File: config.mk
export PLATFORM = asap7
export DESIGN_NAME = lvt_bram_arbiter
export DESIGN_NICKNAME = d
export VERILOG_FILES = /design/src/rtl/lvt_bram_pkg.sv /design/src/rtl/lvt_bram_arbiter_rr_pick4.sv /design/src/rtl/lvt_bram_arbiter.sv
export SDC_FILE = /design/constraint.sdc
export NUM_CORES = 1
export LEC_CHECK = 0
export BUFFER_PORTS_ARGS = -buffer_cell BUFx2_ASAP7_75t_R
export CAP_MARGIN = 30
export CORE_ASPECT_RATIO = 0.7
export CORE_MARGIN = 0.5
export CORE_UTILIZATION = 35
export CORNER = TC
export DETAILED_ROUTE_END_ITERATION = 16
export MAX_ROUTING_LAYER = M5
export PLACE_DENSITY = 0.67
export SYNTH_ARGS = -nofsm -noshare
export SYNTH_HDL_FRONTEND = slang
export SYNTH_SLANG_ARGS = --single-unit
File: constraint.sdc
# times in ps, capacitances in fF
create_clock -name clk -period 1780 [get_ports clk]
set_input_delay 89 -clock clk [delete_from_list [all_inputs] [get_ports clk]]
set_output_delay 89 -clock clk [all_outputs]
set_load 2 [all_outputs]
File: src/rtl/lvt_bram_pkg.sv
// Shared definitions for the LVT BRAM arbiter: FSM states, requester counts
// and the rotating-priority pick used by every arbitration point.
package lvt_bram_pkg;

    localparam int N_WR = 4;
    localparam int N_RD = 2;

    typedef enum logic [0:0] {
        ST_INIT = 1'b0,
        ST_RUN  = 1'b1
    } state_t;

    // Returns {found, index} of the first set bit of req at or after ptr, wrapping.
    function automatic logic [2:0] rr_pick(input logic [3:0] req, input logic [1:0] ptr);
        logic [2:0] res;
        logic [1:0] idx;
        res = 3'b000;
        for (int k = 3; k >= 0; k--) begin
            idx = ptr + 2'(k);
            if (req[idx]) begin
                res = {1'b1, idx};
            end
        end
        return res;
    endfunction

endpackage

File: src/rtl/lvt_bram_arbiter_rr_pick4.sv
// Four-way rotating-priority picker; requesters set in i_excl are never chosen.
module rr_pick4
    import lvt_bram_pkg::*;
(
    input  logic [3:0] i_req,
    input  logic [3:0] i_excl,
    input  logic [1:0] i_ptr,
    output logic       o_found,
    output logic [1:0] o_idx
);

    logic [2:0] w_pick;

    assign w_pick  = rr_pick(i_req & ~i_excl, i_ptr);
    assign o_found = w_pick[2];
    assign o_idx   = w_pick[1:0];

endmodule

File: src/rtl/lvt_bram_arbiter.sv
// Arbitrates 4 write and 2 read requesters onto a 2W/1R BRAM, and clears the
// whole memory (both write ports, one half each) after reset or on request.
module lvt_bram_arbiter
    import lvt_bram_pkg::*;
#(
    parameter int ADDR_WIDTH = 8,
    parameter int DATA_WIDTH = 8
) (
    input  logic                       clk,
    input  logic                       rst,
    input  logic [3:0]                 wr_req_valid,
    output logic [3:0]                 wr_req_ready,
    input  logic [4*ADDR_WIDTH-1:0]    wr_req_addr,
    input  logic [4*DATA_WIDTH-1:0]    wr_req_data,
    input  logic [1:0]                 rd_req_valid,
    output logic [1:0]                 rd_req_ready,
    input  logic [2*ADDR_WIDTH-1:0]    rd_req_addr,
    output logic [1:0]                 rd_rsp_valid,
    output logic [DATA_WIDTH-1:0]      rd_rsp_data,
    input  logic                       clr_req,
    output logic                       init_done,
    output logic [ADDR_WIDTH-1:0]      wr0_addr,
    output logic [ADDR_WIDTH-1:0]      wr1_addr,
    output logic [DATA_WIDTH-1:0]      wr0_data,
    output logic [DATA_WIDTH-1:0]      wr1_data,
    output logic                       wr0_en,
    output logic                       wr1_en,
    output logic [ADDR_WIDTH-1:0]      rd0_addr,
    output logic                       rd0_en,
    input  logic [DATA_WIDTH-1:0]      rd0_data
);

    localparam int HALF_W = ADDR_WIDTH - 1;

    state_t              r_state;
    logic [HALF_W-1:0]   r_cnt;
    logic [1:0]          r_wp;
    logic                r_rp;
    logic [N_RD-1:0]     r_rsp_vld_p1;

    logic                w_run;
    logic                w_init_en;
    logic [ADDR_WIDTH-1:0] w_waddr [N_WR];
    logic [DATA_WIDTH-1:0] w_wdata [N_WR];
    logic [ADDR_WIDTH-1:0] w_raddr [N_RD];

    logic [N_WR-1:0]     w_wreq;
    logic [N_WR-1:0]     w_wreq1;
    logic [N_WR-1:0]     w_same;
    logic                w_g0;
    logic                w_g1;
    logic [1:0]          w_i0;
    logic [1:0]          w_i1;
    logic [1:0]          w_i0_nxt;
    logic [N_WR-1:0]     w_wgrant;
    logic [1:0]          w_wp_nxt;

    logic [N_RD-1:0]     w_rreq;
    logic                w_rgrant_any;
    logic                w_rsel;
    logic [N_RD-1:0]     w_rgrant;

    for (genvar gi = 0; gi < N_WR; gi++) begin : g_wr_unpack
        assign w_waddr[gi] = wr_req_addr[gi*ADDR_WIDTH +: ADDR_WIDTH];
        assign w_wdata[gi] = wr_req_data[gi*DATA_WIDTH +: DATA_WIDTH];
    end

    for (genvar gj = 0; gj < N_RD; gj++) begin : g_rd_unpack
        assign w_raddr[gj] = rd_req_addr[gj*ADDR_WIDTH +: ADDR_WIDTH];
    end

    // A clear request in RUN suppresses every grant in that same cycle.
    assign w_run     = (r_state == ST_RUN) && !clr_req;
    assign w_init_en = (r_state == ST_INIT) && !rst;

    assign w_wreq = w_run ? wr_req_valid : '0;

    rr_pick4 u_pick_wr0 (
        .i_req   (w_wreq),
        .i_excl  (4'b0000),
        .i_ptr   (r_wp),
        .o_found (w_g0),
        .o_idx   (w_i0)
    );

    always_comb begin
        w_same = '0;
        for (int i = 0; i < N_WR; i++) begin
            w_same[i] = (w_waddr[i] == w_waddr[w_i0]);
        end
    end

    // Port 1 searches onward from port 0's winner, skipping any requester
    // that targets port 0's address (port 0's winner included).
    assign w_wreq1  = w_g0 ? w_wreq : '0;
    assign w_i0_nxt = w_i0 + 2'd1;

    rr_pick4 u_pick_wr1 (
        .i_req   (w_wreq1),
        .i_excl  (w_same),
        .i_ptr   (w_i0_nxt),
        .o_found (w_g1),
        .o_idx   (w_i1)
    );

    always_comb begin
        w_wgrant = '0;
        if (w_g0) begin
            w_wgrant[w_i0] = 1'b1;
        end
        if (w_g1) begin
            w_wgrant[w_i1] = 1'b1;
        end
    end

    always_comb begin
        w_wp_nxt = r_wp;
        if (w_g1) begin
            w_wp_nxt = w_i1 + 2'd1;
        end else if (w_g0) begin
            w_wp_nxt = w_i0_nxt;
        end
    end

    // Reads that collide with a write issued this cycle retry next cycle.
    always_comb begin
        w_rreq = '0;
        for (int j = 0; j < N_RD; j++) begin
            w_rreq[j] = w_run && rd_req_valid[j]
                     && !(w_g0 && (w_raddr[j] == w_waddr[w_i0]))
                     && !(w_g1 && (w_raddr[j] == w_waddr[w_i1]));
        end
    end

    assign w_rgrant_any = |w_rreq;
    assign w_rsel       = w_rreq[r_rp] ? r_rp : ~r_rp;

    always_comb begin
        w_rgrant = '0;
        if (w_rgrant_any) begin
            w_rgrant[w_rsel] = 1'b1;
        end
    end

    assign wr_req_ready = w_wgrant;
    assign rd_req_ready = w_rgrant;

    assign wr0_en   = w_init_en | w_g0;
    assign wr1_en   = w_init_en | w_g1;
    assign wr0_addr = w_init_en ? {1'b0, r_cnt} : (w_g0 ? w_waddr[w_i0] : '0);
    assign wr1_addr = w_init_en ? {1'b1, r_cnt} : (w_g1 ? w_waddr[w_i1] : '0);
    assign wr0_data = w_g0 ? w_wdata[w_i0] : '0;
    assign wr1_data = w_g1 ? w_wdata[w_i1] : '0;

    assign rd0_en   = w_rgrant_any;
    assign rd0_addr = w_rgrant_any ? w_raddr[w_rsel] : '0;

    assign rd_rsp_valid = r_rsp_vld_p1;
    assign rd_rsp_data  = rd0_data;
    assign init_done    = (r_state == ST_RUN);

    // Stage p0 -> p1: BRAM read latency is one cycle, so the response
    // valid simply trails the read grant.
    always_ff @(posedge clk or posedge rst) begin
        if (rst) begin
            r_state      <= ST_INIT;
            r_cnt        <= '0;
            r_wp         <= 2'd0;
            r_rp         <= 1'b0;
            r_rsp_vld_p1 <= '0;
        end else begin
            r_rsp_vld_p1 <= w_rgrant;
            case (r_state)
                ST_INIT: begin
                    r_cnt <= r_cnt + 1'b1;
                    if (&r_cnt) begin
                        r_state <= ST_RUN;
                    end
                end
                ST_RUN: begin
                    if (clr_req) begin
                        r_state <= ST_INIT;
                        r_cnt   <= '0;
                    end else begin
                        r_wp <= w_wp_nxt;
                        if (w_rgrant_any) begin
                            r_rp <= ~w_rsel;
                        end
                    end
                end
                default: begin
                    r_state <= ST_INIT;
                    r_cnt   <= '0;
                end
            endcase
        end
    end

endmodule

==> results of run 1 <==
==> area by class of cell <==
cell class / instances / share of cell area, %
multi-input combinational: 456 / 72.2
timing repair buffer: 140 / 13.7
sequential: 13 / 6.62
tap: 84 / 3.29
inverter: 50 / 2.96
tie: 13 / 0.764
clock buffer: 4 / 0.509
==> cells by family (layout without fill, tap and decap cells) <==
logic type / after synthesis / after routing
and+or+nand+nor: 161 / 161
DFF: 13 / 13
AOI/OAI and AO/OA: 243 / 243
other: 1 / 13
buffers and inverters: 101 / 194
xor gates and xnor gates: 52 / 52
==> per-layer routing <==
layer  wire length (µm)  part of all wire (%)  up-vias
M7                    0                     0        -
M6                    0                     0        0
M5                   59                   2.8        0
M4                  413                    20       98
M3                  871                    41      663
M2                  772                    36     3457
M1                    -                     -     2393
==> worst min path at each step <==
stage                          from             endpoint  slack [ps]
6_report       r_cnt[6]$_DFFE_PP0P_  init_done$_DFF_PP0_          71
5_1_grt        r_cnt[6]$_DFFE_PP0P_  init_done$_DFF_PP0_          75
4_1_cts        r_cnt[6]$_DFFE_PP0P_  init_done$_DFF_PP0_          72
3_5_place_dp   r_cnt[6]$_DFFE_PP0P_  init_done$_DFF_PP0_          73
3_3_place_gp   r_cnt[6]$_DFFE_PP0P_  init_done$_DFF_PP0_          71
2_1_floorplan  r_cnt[6]$_DFFE_PP0P_  init_done$_DFF_PP0_          65
==> cells in the mapped netlist, drive strengths merged, types with 14 or more instances <==
cell	count	area [µm²]
AO22	25	3.28
AO221	22	3.22
AO32	32	3.73
AND3	20	1.75
OA21	24	2.45
OR3	31	2.71
XNOR2	17	2.73
INV	50	2.20
AO21	56	4.90
BUF	51	4.20
OA211	14	1.63
AND2	40	3.62
NAND2	26	2.33
XOR2	35	5.61
==> per-stage QoR <==
step / power, mW / hold slack, ps / utilization [%] / std cells / worst slack, ps
3_3_place_gp: 0.103 / 71.4 / 40.2 / 756 / 756
3_5_place_dp: 0.103 / 72.6 / 40.2 / 756 / 744
4_1_cts: 0.110 / 72.2 / 40.4 / 760 / 687
5_1_grt: 0.115 / 74.9 / 40.4 / 760 / 644
6_report: 0.111 / 71.2 / 40.4 / 760 / 669
2_1_floorplan: 0.0906 / 64.8 / - / 583 / 945
==> critical path, stage by stage, from the launching register on <==
cell and delay, ps:
DFFASRHQNx1 127, NOR2x2 83, NAND2x1 48, OA22x2 35, AOI221x1 70, OA21x2 66, AO222x2 52, OR3x1 30
AOI21x1 23, AO21x1 47, AND2x2 32, OA31x2 55, AO221x1 48, XOR2x2 30, OR5x1 46, OR4x1 49
OA211x2 55, AO32x1 37, BUFx2 23
==> power groups by stage <==
stage	combinational (mW)	clock (mW)	sequential, mW
after floorplan	0.0766	0	0.0140
after global placement	0.0875	0	0.0159
after detailed placement	0.0874	0	0.0159
after CTS	0.0876	0.00657	0.0157
after global routing	0.0919	0.00692	0.0161
final	0.0886	0.00650	0.0157
==> registers in the layout (all words and copies together), names as in the netlist <==
signal	cells
r_cnt	7
r_wp	2
r_rp	1
rd_rsp_valid	2
init_done	1
==> impl_metrics.sql, run 1 <==
INSERT INTO impl_metrics (metric_group, metric, value, unit) VALUES
('route', 'drt.antenna.violating_nets', '0', ''),
('global_route', 'grt_first_pass_wirelength', '3130', 'µm'),
('clock_network', 'max-clock-path-buffers', '2', ''),
('global_route', 'gr-usage-m4', '4.95', '%'),
('yosys', 'synth_comb_area_leader', 'compound AO/OA/AOI/OAI gates', ''),
('worst_setup_path', 'worst_setup_sp_type', 'flop', ''),
('yosys', 'synth_simple_gate_area_share', '22.8', '%'),
('yosys', 'synth.ff_latch_count', '13', ''),
('global_route', 'first_global_vias', '5674', ''),
('worst_setup_path', 'crit_path_end_kind', 'primary output', ''),
('cells_and_area', 'drive_gt1_share', '46.9', '%'),
('worst_setup_path', 'timing.critical_path.required', '1691', 'ps'),
('hold_path', 'min_delay_path_depth', '1', ''),
('worst_setup_path', 'worst-r2r-setup-slack', '825', 'ps'),
('sta', 'fin_worst_skew', '3.16', 'ps'),
('yosys', 'synth-async-reset-ratio', '100', '%'),
('worst_setup_path', 'critPathLaunch', 'init_done$_DFF_PP0_', ''),
('route', 'detail_route.first_pass.iterations', '4', ''),
('yosys', 'synth_cells', '571', ''),
('clock_network', 'hold_buffers', '0', ''),
('placement', 'place_hpwl', '1690', 'µm'),
('sta', 'worst_slew_pin_slew', '173', 'ps'),
('clock_network', 'clock_latency_reported_for_the_late_side_of_the_worst_skew_pair', '50', 'ps'),
('sta', 'number_of_slew_limit_violations_in_the_final_report', '0', ''),
('power_and_ir_drop', 'irDropWorstVdd', '0.703', 'mV'),
('power_and_ir_drop', 'cellPowerDensity', '1490', 'nW/µm²'),
('floorplan', 'top_level_ports', '157', ''),
('yosys', 'yosys.area_share.xor_xnor', '12.8', '%'),
('sta', 'setup_tns', '0', 'ps'),
('global_route', 'gr-max-usage-layer', 'M2', ''),
('clock_network', 'tritoncts', 'built', ''),
('yosys', 'synth-adder-area-share', '0', '%'),
('sta', 'final.period_utilization', '62.4', '%'),
('cells_and_area', 'nFillCells', '969', ''),
('cells_and_area', 'final_area', '74.5', 'µm²'),
('yosys', 'synth_compound_area_share', '46.9', '%'),
('power_and_ir_drop', 'total_switching_power', '55.1', 'µW'),
('route', 'vias_per_cell', '8.70', ''),
('clock_network', 'clock_sink_count', '13', ''),
('hold_path', 'holdCritPathClass', 'flop to flop', ''),
('sta', 'timing.fmax', '0.900', 'GHz'),
('route', 'routed-via-count', '6611', ''),
('job', 'max-cap-violations', '0', ''),
('global_route', 'grt-ovfl-total', '0', ''),
('yosys', 'cell_area_after_synthesis', '65.1', 'µm²'),
('power_and_ir_drop', 'p_int', '55.6', 'µW'),
('floorplan', 'die_y', '12.4', 'µm'),
('power_and_ir_drop', 'static-leakage-power', '63.5', 'nW'),
('floorplan', 'initial_utilization', '35.3', '%'),
('clock_network', 'ctsHtreeMaxLevel', '1', ''),
('cells_and_area', 'antennaDiodeCount', '0', ''),
('route', 'detail_route.drc_violations', '0', ''),
('global_route', 'use_m2', '29.4', '%'),
('clock_network', 'cts.clk_slew.worst_paths', '19', 'ps'),
('sta', 'grt_setup_unrepaired', 'false', ''),
('power_and_ir_drop', 'power.share.switching', '49.7', '%'),
('power_and_ir_drop', 'power.clock.fraction', '5.9', '%'),
('placement', 'count_of_port_buffers_added_during_placement', '140', ''),
('worst_setup_path', 'worst_reg2reg_path_depth', '17', ''),
('floorplan', 'fp.dieArea', '215', 'µm²'),
('sta', 'worst_slew_margin_rel', '46.0', '%'),
('power_and_ir_drop', 'seqPwrFrac', '14.2', '%'),
('clock_network', 'tritoncts.num_buffers', '3', ''),
('yosys', 'synth_warnings', '1', ''),
('floorplan', 'area_of_the_core', '184', 'µm²'),
('outcome', 'run_status', 'finished clean', ''),
('sta', 'min_period', '1111', 'ps'),
('cells_and_area', 'commonest_non_fill_non_tap_cell_in_the_layout', 'BUFx2', ''),
('sta', 'finalHoldViolCount', '0', ''),
('yosys', 'synth_seq_area_share', '7.57', '%'),
('global_route', 'grt_start_max_net_pins', '28', '');
No activity file was read; power rests on OpenSTA's default activity.
==> run 2, diff against run 1 <==
clock period = 1110 ps   (was 1780 ps; I/O delays follow)
==> run 2 against run 1 <==
  * Utilization is 0.095 points higher
  * Non-clock buffer count is 2 higher
  * Routed wire length is 1.8% higher
  * Worst hold slack worse by 26 ps
  * Combinational power is 60% higher
  * Sequential share of layout area hardly changed
  * Critical path depth stayed put
  * Total power is 61% higher
  * Global-route usage is 0.14 points higher
  * Largest power group unchanged
==> impl_metrics.sql, run 2 (synthesis results as in run 1) <==
INSERT INTO impl_metrics (metric_group, metric, value, unit) VALUES
('clock_network', 'max-clock-path-buffers', '2', ''),
('sta', 'fin_worst_hold_slack', '45.0', 'ps'),
('cells_and_area', 'final_nets', '776', ''),
('sta', 'timing.fmax', '0.983', 'GHz'),
('worst_setup_path', 'timing.critical_path.required', '1055', 'ps'),
('floorplan', 'rows', '42', ''),
('route', 'dr_wl_m3', '889', 'µm'),
('placement', 'count_of_port_buffers_added_during_placement', '140', ''),
('floorplan', 'die_w', '17.3', 'µm'),
('cells_and_area', 'nFillCells', '996', ''),
('worst_setup_path', 'timing.critical_path.fanout_max', '18', ''),
('power_and_ir_drop', 'static-leakage-power', '63.9', 'nW'),
('power_and_ir_drop', 'cellPowerDensity', '2390', 'nW/µm²'),
('power_and_ir_drop', 'irDropWorstVdd', '1.00', 'mV'),
('worst_setup_path', 'critPathKind', 'flop to primary output', ''),
('sta', 'endpoints_failing_setup', '0', ''),
('clock_network', 'post_cts.resized_instances', '0', ''),
('clock_network', 'hold_buffers', '0', ''),
('route', 'drt.antenna.violating_nets', '0', ''),
('global_route', 'grt_first_pass_wirelength', '3150', 'µm'),
('floorplan', 'die_y', '12.4', 'µm'),
('cells_and_area', 'registers.top_by_ff_count', 'r_cnt', ''),
('placement', 'place_hpwl', '1700', 'µm'),
('sta', 'finalHoldViolCount', '0', ''),
('sta', 'worst_slew_margin_rel', '44.2', '%'),
('cells_and_area', 'flow.area_growth_from_synthesis', '14.6', '%'),
('sta', 'setup_tns', '0', 'ps'),
('floorplan', 'initial_utilization', '35.3', '%'),
('route', 'vias_per_cell', '8.80', ''),
('cells_and_area', 'layout_common_cells', '141 x BUFx2, 56 x AO21x1, 49 x INVx1', ''),
('sta', 'worst_slew_pin_slew', '178', 'ps'),
('route', 'routed-via-count', '6709', ''),
('route', 'totalWireLength', '2150', 'µm'),
('clock_network', 'tritoncts', 'built', ''),
('clock_network', 'clock_latency_reported_for_the_late_side_of_the_worst_skew_pair', '49', 'ps'),
('cells_and_area', 'antennaDiodeCount', '0', ''),
('sta', 'min_period', '1017', 'ps'),
('worst_setup_path', 'worst_ep_arrival_time', '962', 'ps'),
('route', 'wl_m4', '375', 'µm'),
('clock_network', 'clock_sink_count', '13', ''),
('sta', 'number_of_slew_limit_violations_in_the_final_report', '0', ''),
('sta', 'grt_setup_unrepaired', 'false', ''),
('floorplan', 'fp.dieArea', '215', 'µm²'),
('worst_setup_path', 'crit_path_end_kind', 'primary output', ''),
('global_route', 'gr-usage-all-layers', '15.0', '%'),
('route', 'drt-initial-drc-count', '279', ''),
('cells_and_area', 'drive_gt1_share', '47.1', '%'),
('global_route', 'grt_start_max_net_pins', '28', ''),
('global_route', 'first_global_vias', '5724', ''),
('outcome', 'run_status', 'finished clean', ''),
('hold_path', 'holdCritPathClass', 'input port to asynchronous set/reset pin', ''),
('cells_and_area', 'largest_register_ff_count', '7', ''),
('job', 'max-cap-violations', '0', ''),
('route', 'detail_route.first_pass.iterations', '4', ''),
('clock_network', 'tritoncts.num_buffers', '3', ''),
('route', 'detail_route.drc_violations', '0', ''),
('route', 'drt-m2-wl', '817', 'µm'),
('clock_network', 'cts.root.buffer_cell', 'BUFx4', ''),
('global_route', 'grt-ovfl-total', '0', ''),
('placement', 'place_congestion', '0.692', ''),
('clock_network', 'cts.clk_slew.worst_paths', '18', 'ps'),
('cells_and_area', 'commonest_non_fill_non_tap_cell_in_the_layout', 'BUFx2', ''),
('floorplan', 'top_level_ports', '157', ''),
('floorplan', 'area_of_the_core', '184', 'µm²'),
('worst_setup_path', 'worst_setup_sp_type', 'flop', ''),
('clock_network', 'post_cts.repair.setup_buffers', '0', ''),
('clock_network', 'ctsHtreeMaxLevel', '1', ''),
('sta', 'final.period_utilization', '91.6', '%'),
('sta', 'fin_worst_skew', '1.77', 'ps'),
('route', 'wire_per_inst', '2.83', 'µm');
-- run 2: cell types whose count changed in the layout (fill, tap and decap cells not counted), sizes merged --
cell	delta
BUF	+2
-- run 2: metal layers --
layer / track usage, % / part of all wire, %
M6: - / 0
M4: 3.58 / 17
M7: - / 0
M3: 20.0 / 41
M2: 30.8 / 38
M5: 2.07 / 3.3
-- run 2: path summary, 6_finish.rpt --
path | from | slack (ps) | cells past startpoint | endpoint
max in group asynchronous | rst | 1031 | 2 | r_cnt[3]$_DFFE_PP0P_
min reg2reg | r_cnt[6]$_DFFE_PP0P_ | 76 | 1 | init_done$_DFF_PP0_
min | rst | 45 | 2 | r_cnt[4]$_DFFE_PP0P_
max | r_wp[0]$_DFFE_PP0P_ | 93 | 18 | rd0_addr[0]
min in group clk | clr_req | 56 | 3 | init_done$_DFF_PP0_
max reg2reg | r_wp[0]$_DFFE_PP0P_ | 216 | 17 | rd_rsp_valid[0]$_DFF_PP0_
-- run 2: worst max-delay path, stage by stage, from the launching register on --
cell	delay (ps)
DFFASRHQNx1	108
INVx1	59
AND3x1	38
OA31x2	30
AOI221x1	74
OA21x2	65
AO222x2	51
OR3x1	31
AOI21x1	21
AO21x1	46
AND3x1	35
OA31x2	55
AO221x1	49
XOR2x2	30
OR5x1	47
OR4x1	48
OA211x2	54
AO32x1	37
BUFx2	22
-- run 2: final cells by class --
class / count / area [µm²] / area share (%)
multi-input cells: 456 / 53.7 / 72.0
repair buffers: 142 / 10.4 / 13.9
flip-flops and latches: 13 / 4.93 / 6.60
well taps: 84 / 2.45 / 3.28
inverters: 50 / 2.20 / 2.95
tie cells: 13 / 0.569 / 0.762
clock buffers: 4 / 0.379 / 0.508
-- run 2: power breakdown --
part           internal (mW)  switching (mW)  leakage [nW]  total, mW
clock                0.00575         0.00475         0.426     0.0105
sequential            0.0174         0.00796          2.11     0.0254
combinational         0.0661          0.0762          61.3      0.142
total                 0.0893          0.0889          63.9      0.178
-- run 2: through the flow --
step | util (%) | instance area (µm²) | std cells | power, mW | setup WS, ps
after floorplan | - | 65.6 | 583 | 0.145 | 312
after global placement | 40.3 | 74.3 | 758 | 0.166 | 179
after detailed placement | 40.3 | 74.3 | 758 | 0.166 | 169
after CTS | 40.5 | 74.6 | 762 | 0.177 | 110
after global routing | 40.5 | 74.6 | 762 | 0.184 | 70.4
final | 40.5 | 74.6 | 762 | 0.178 | 92.8
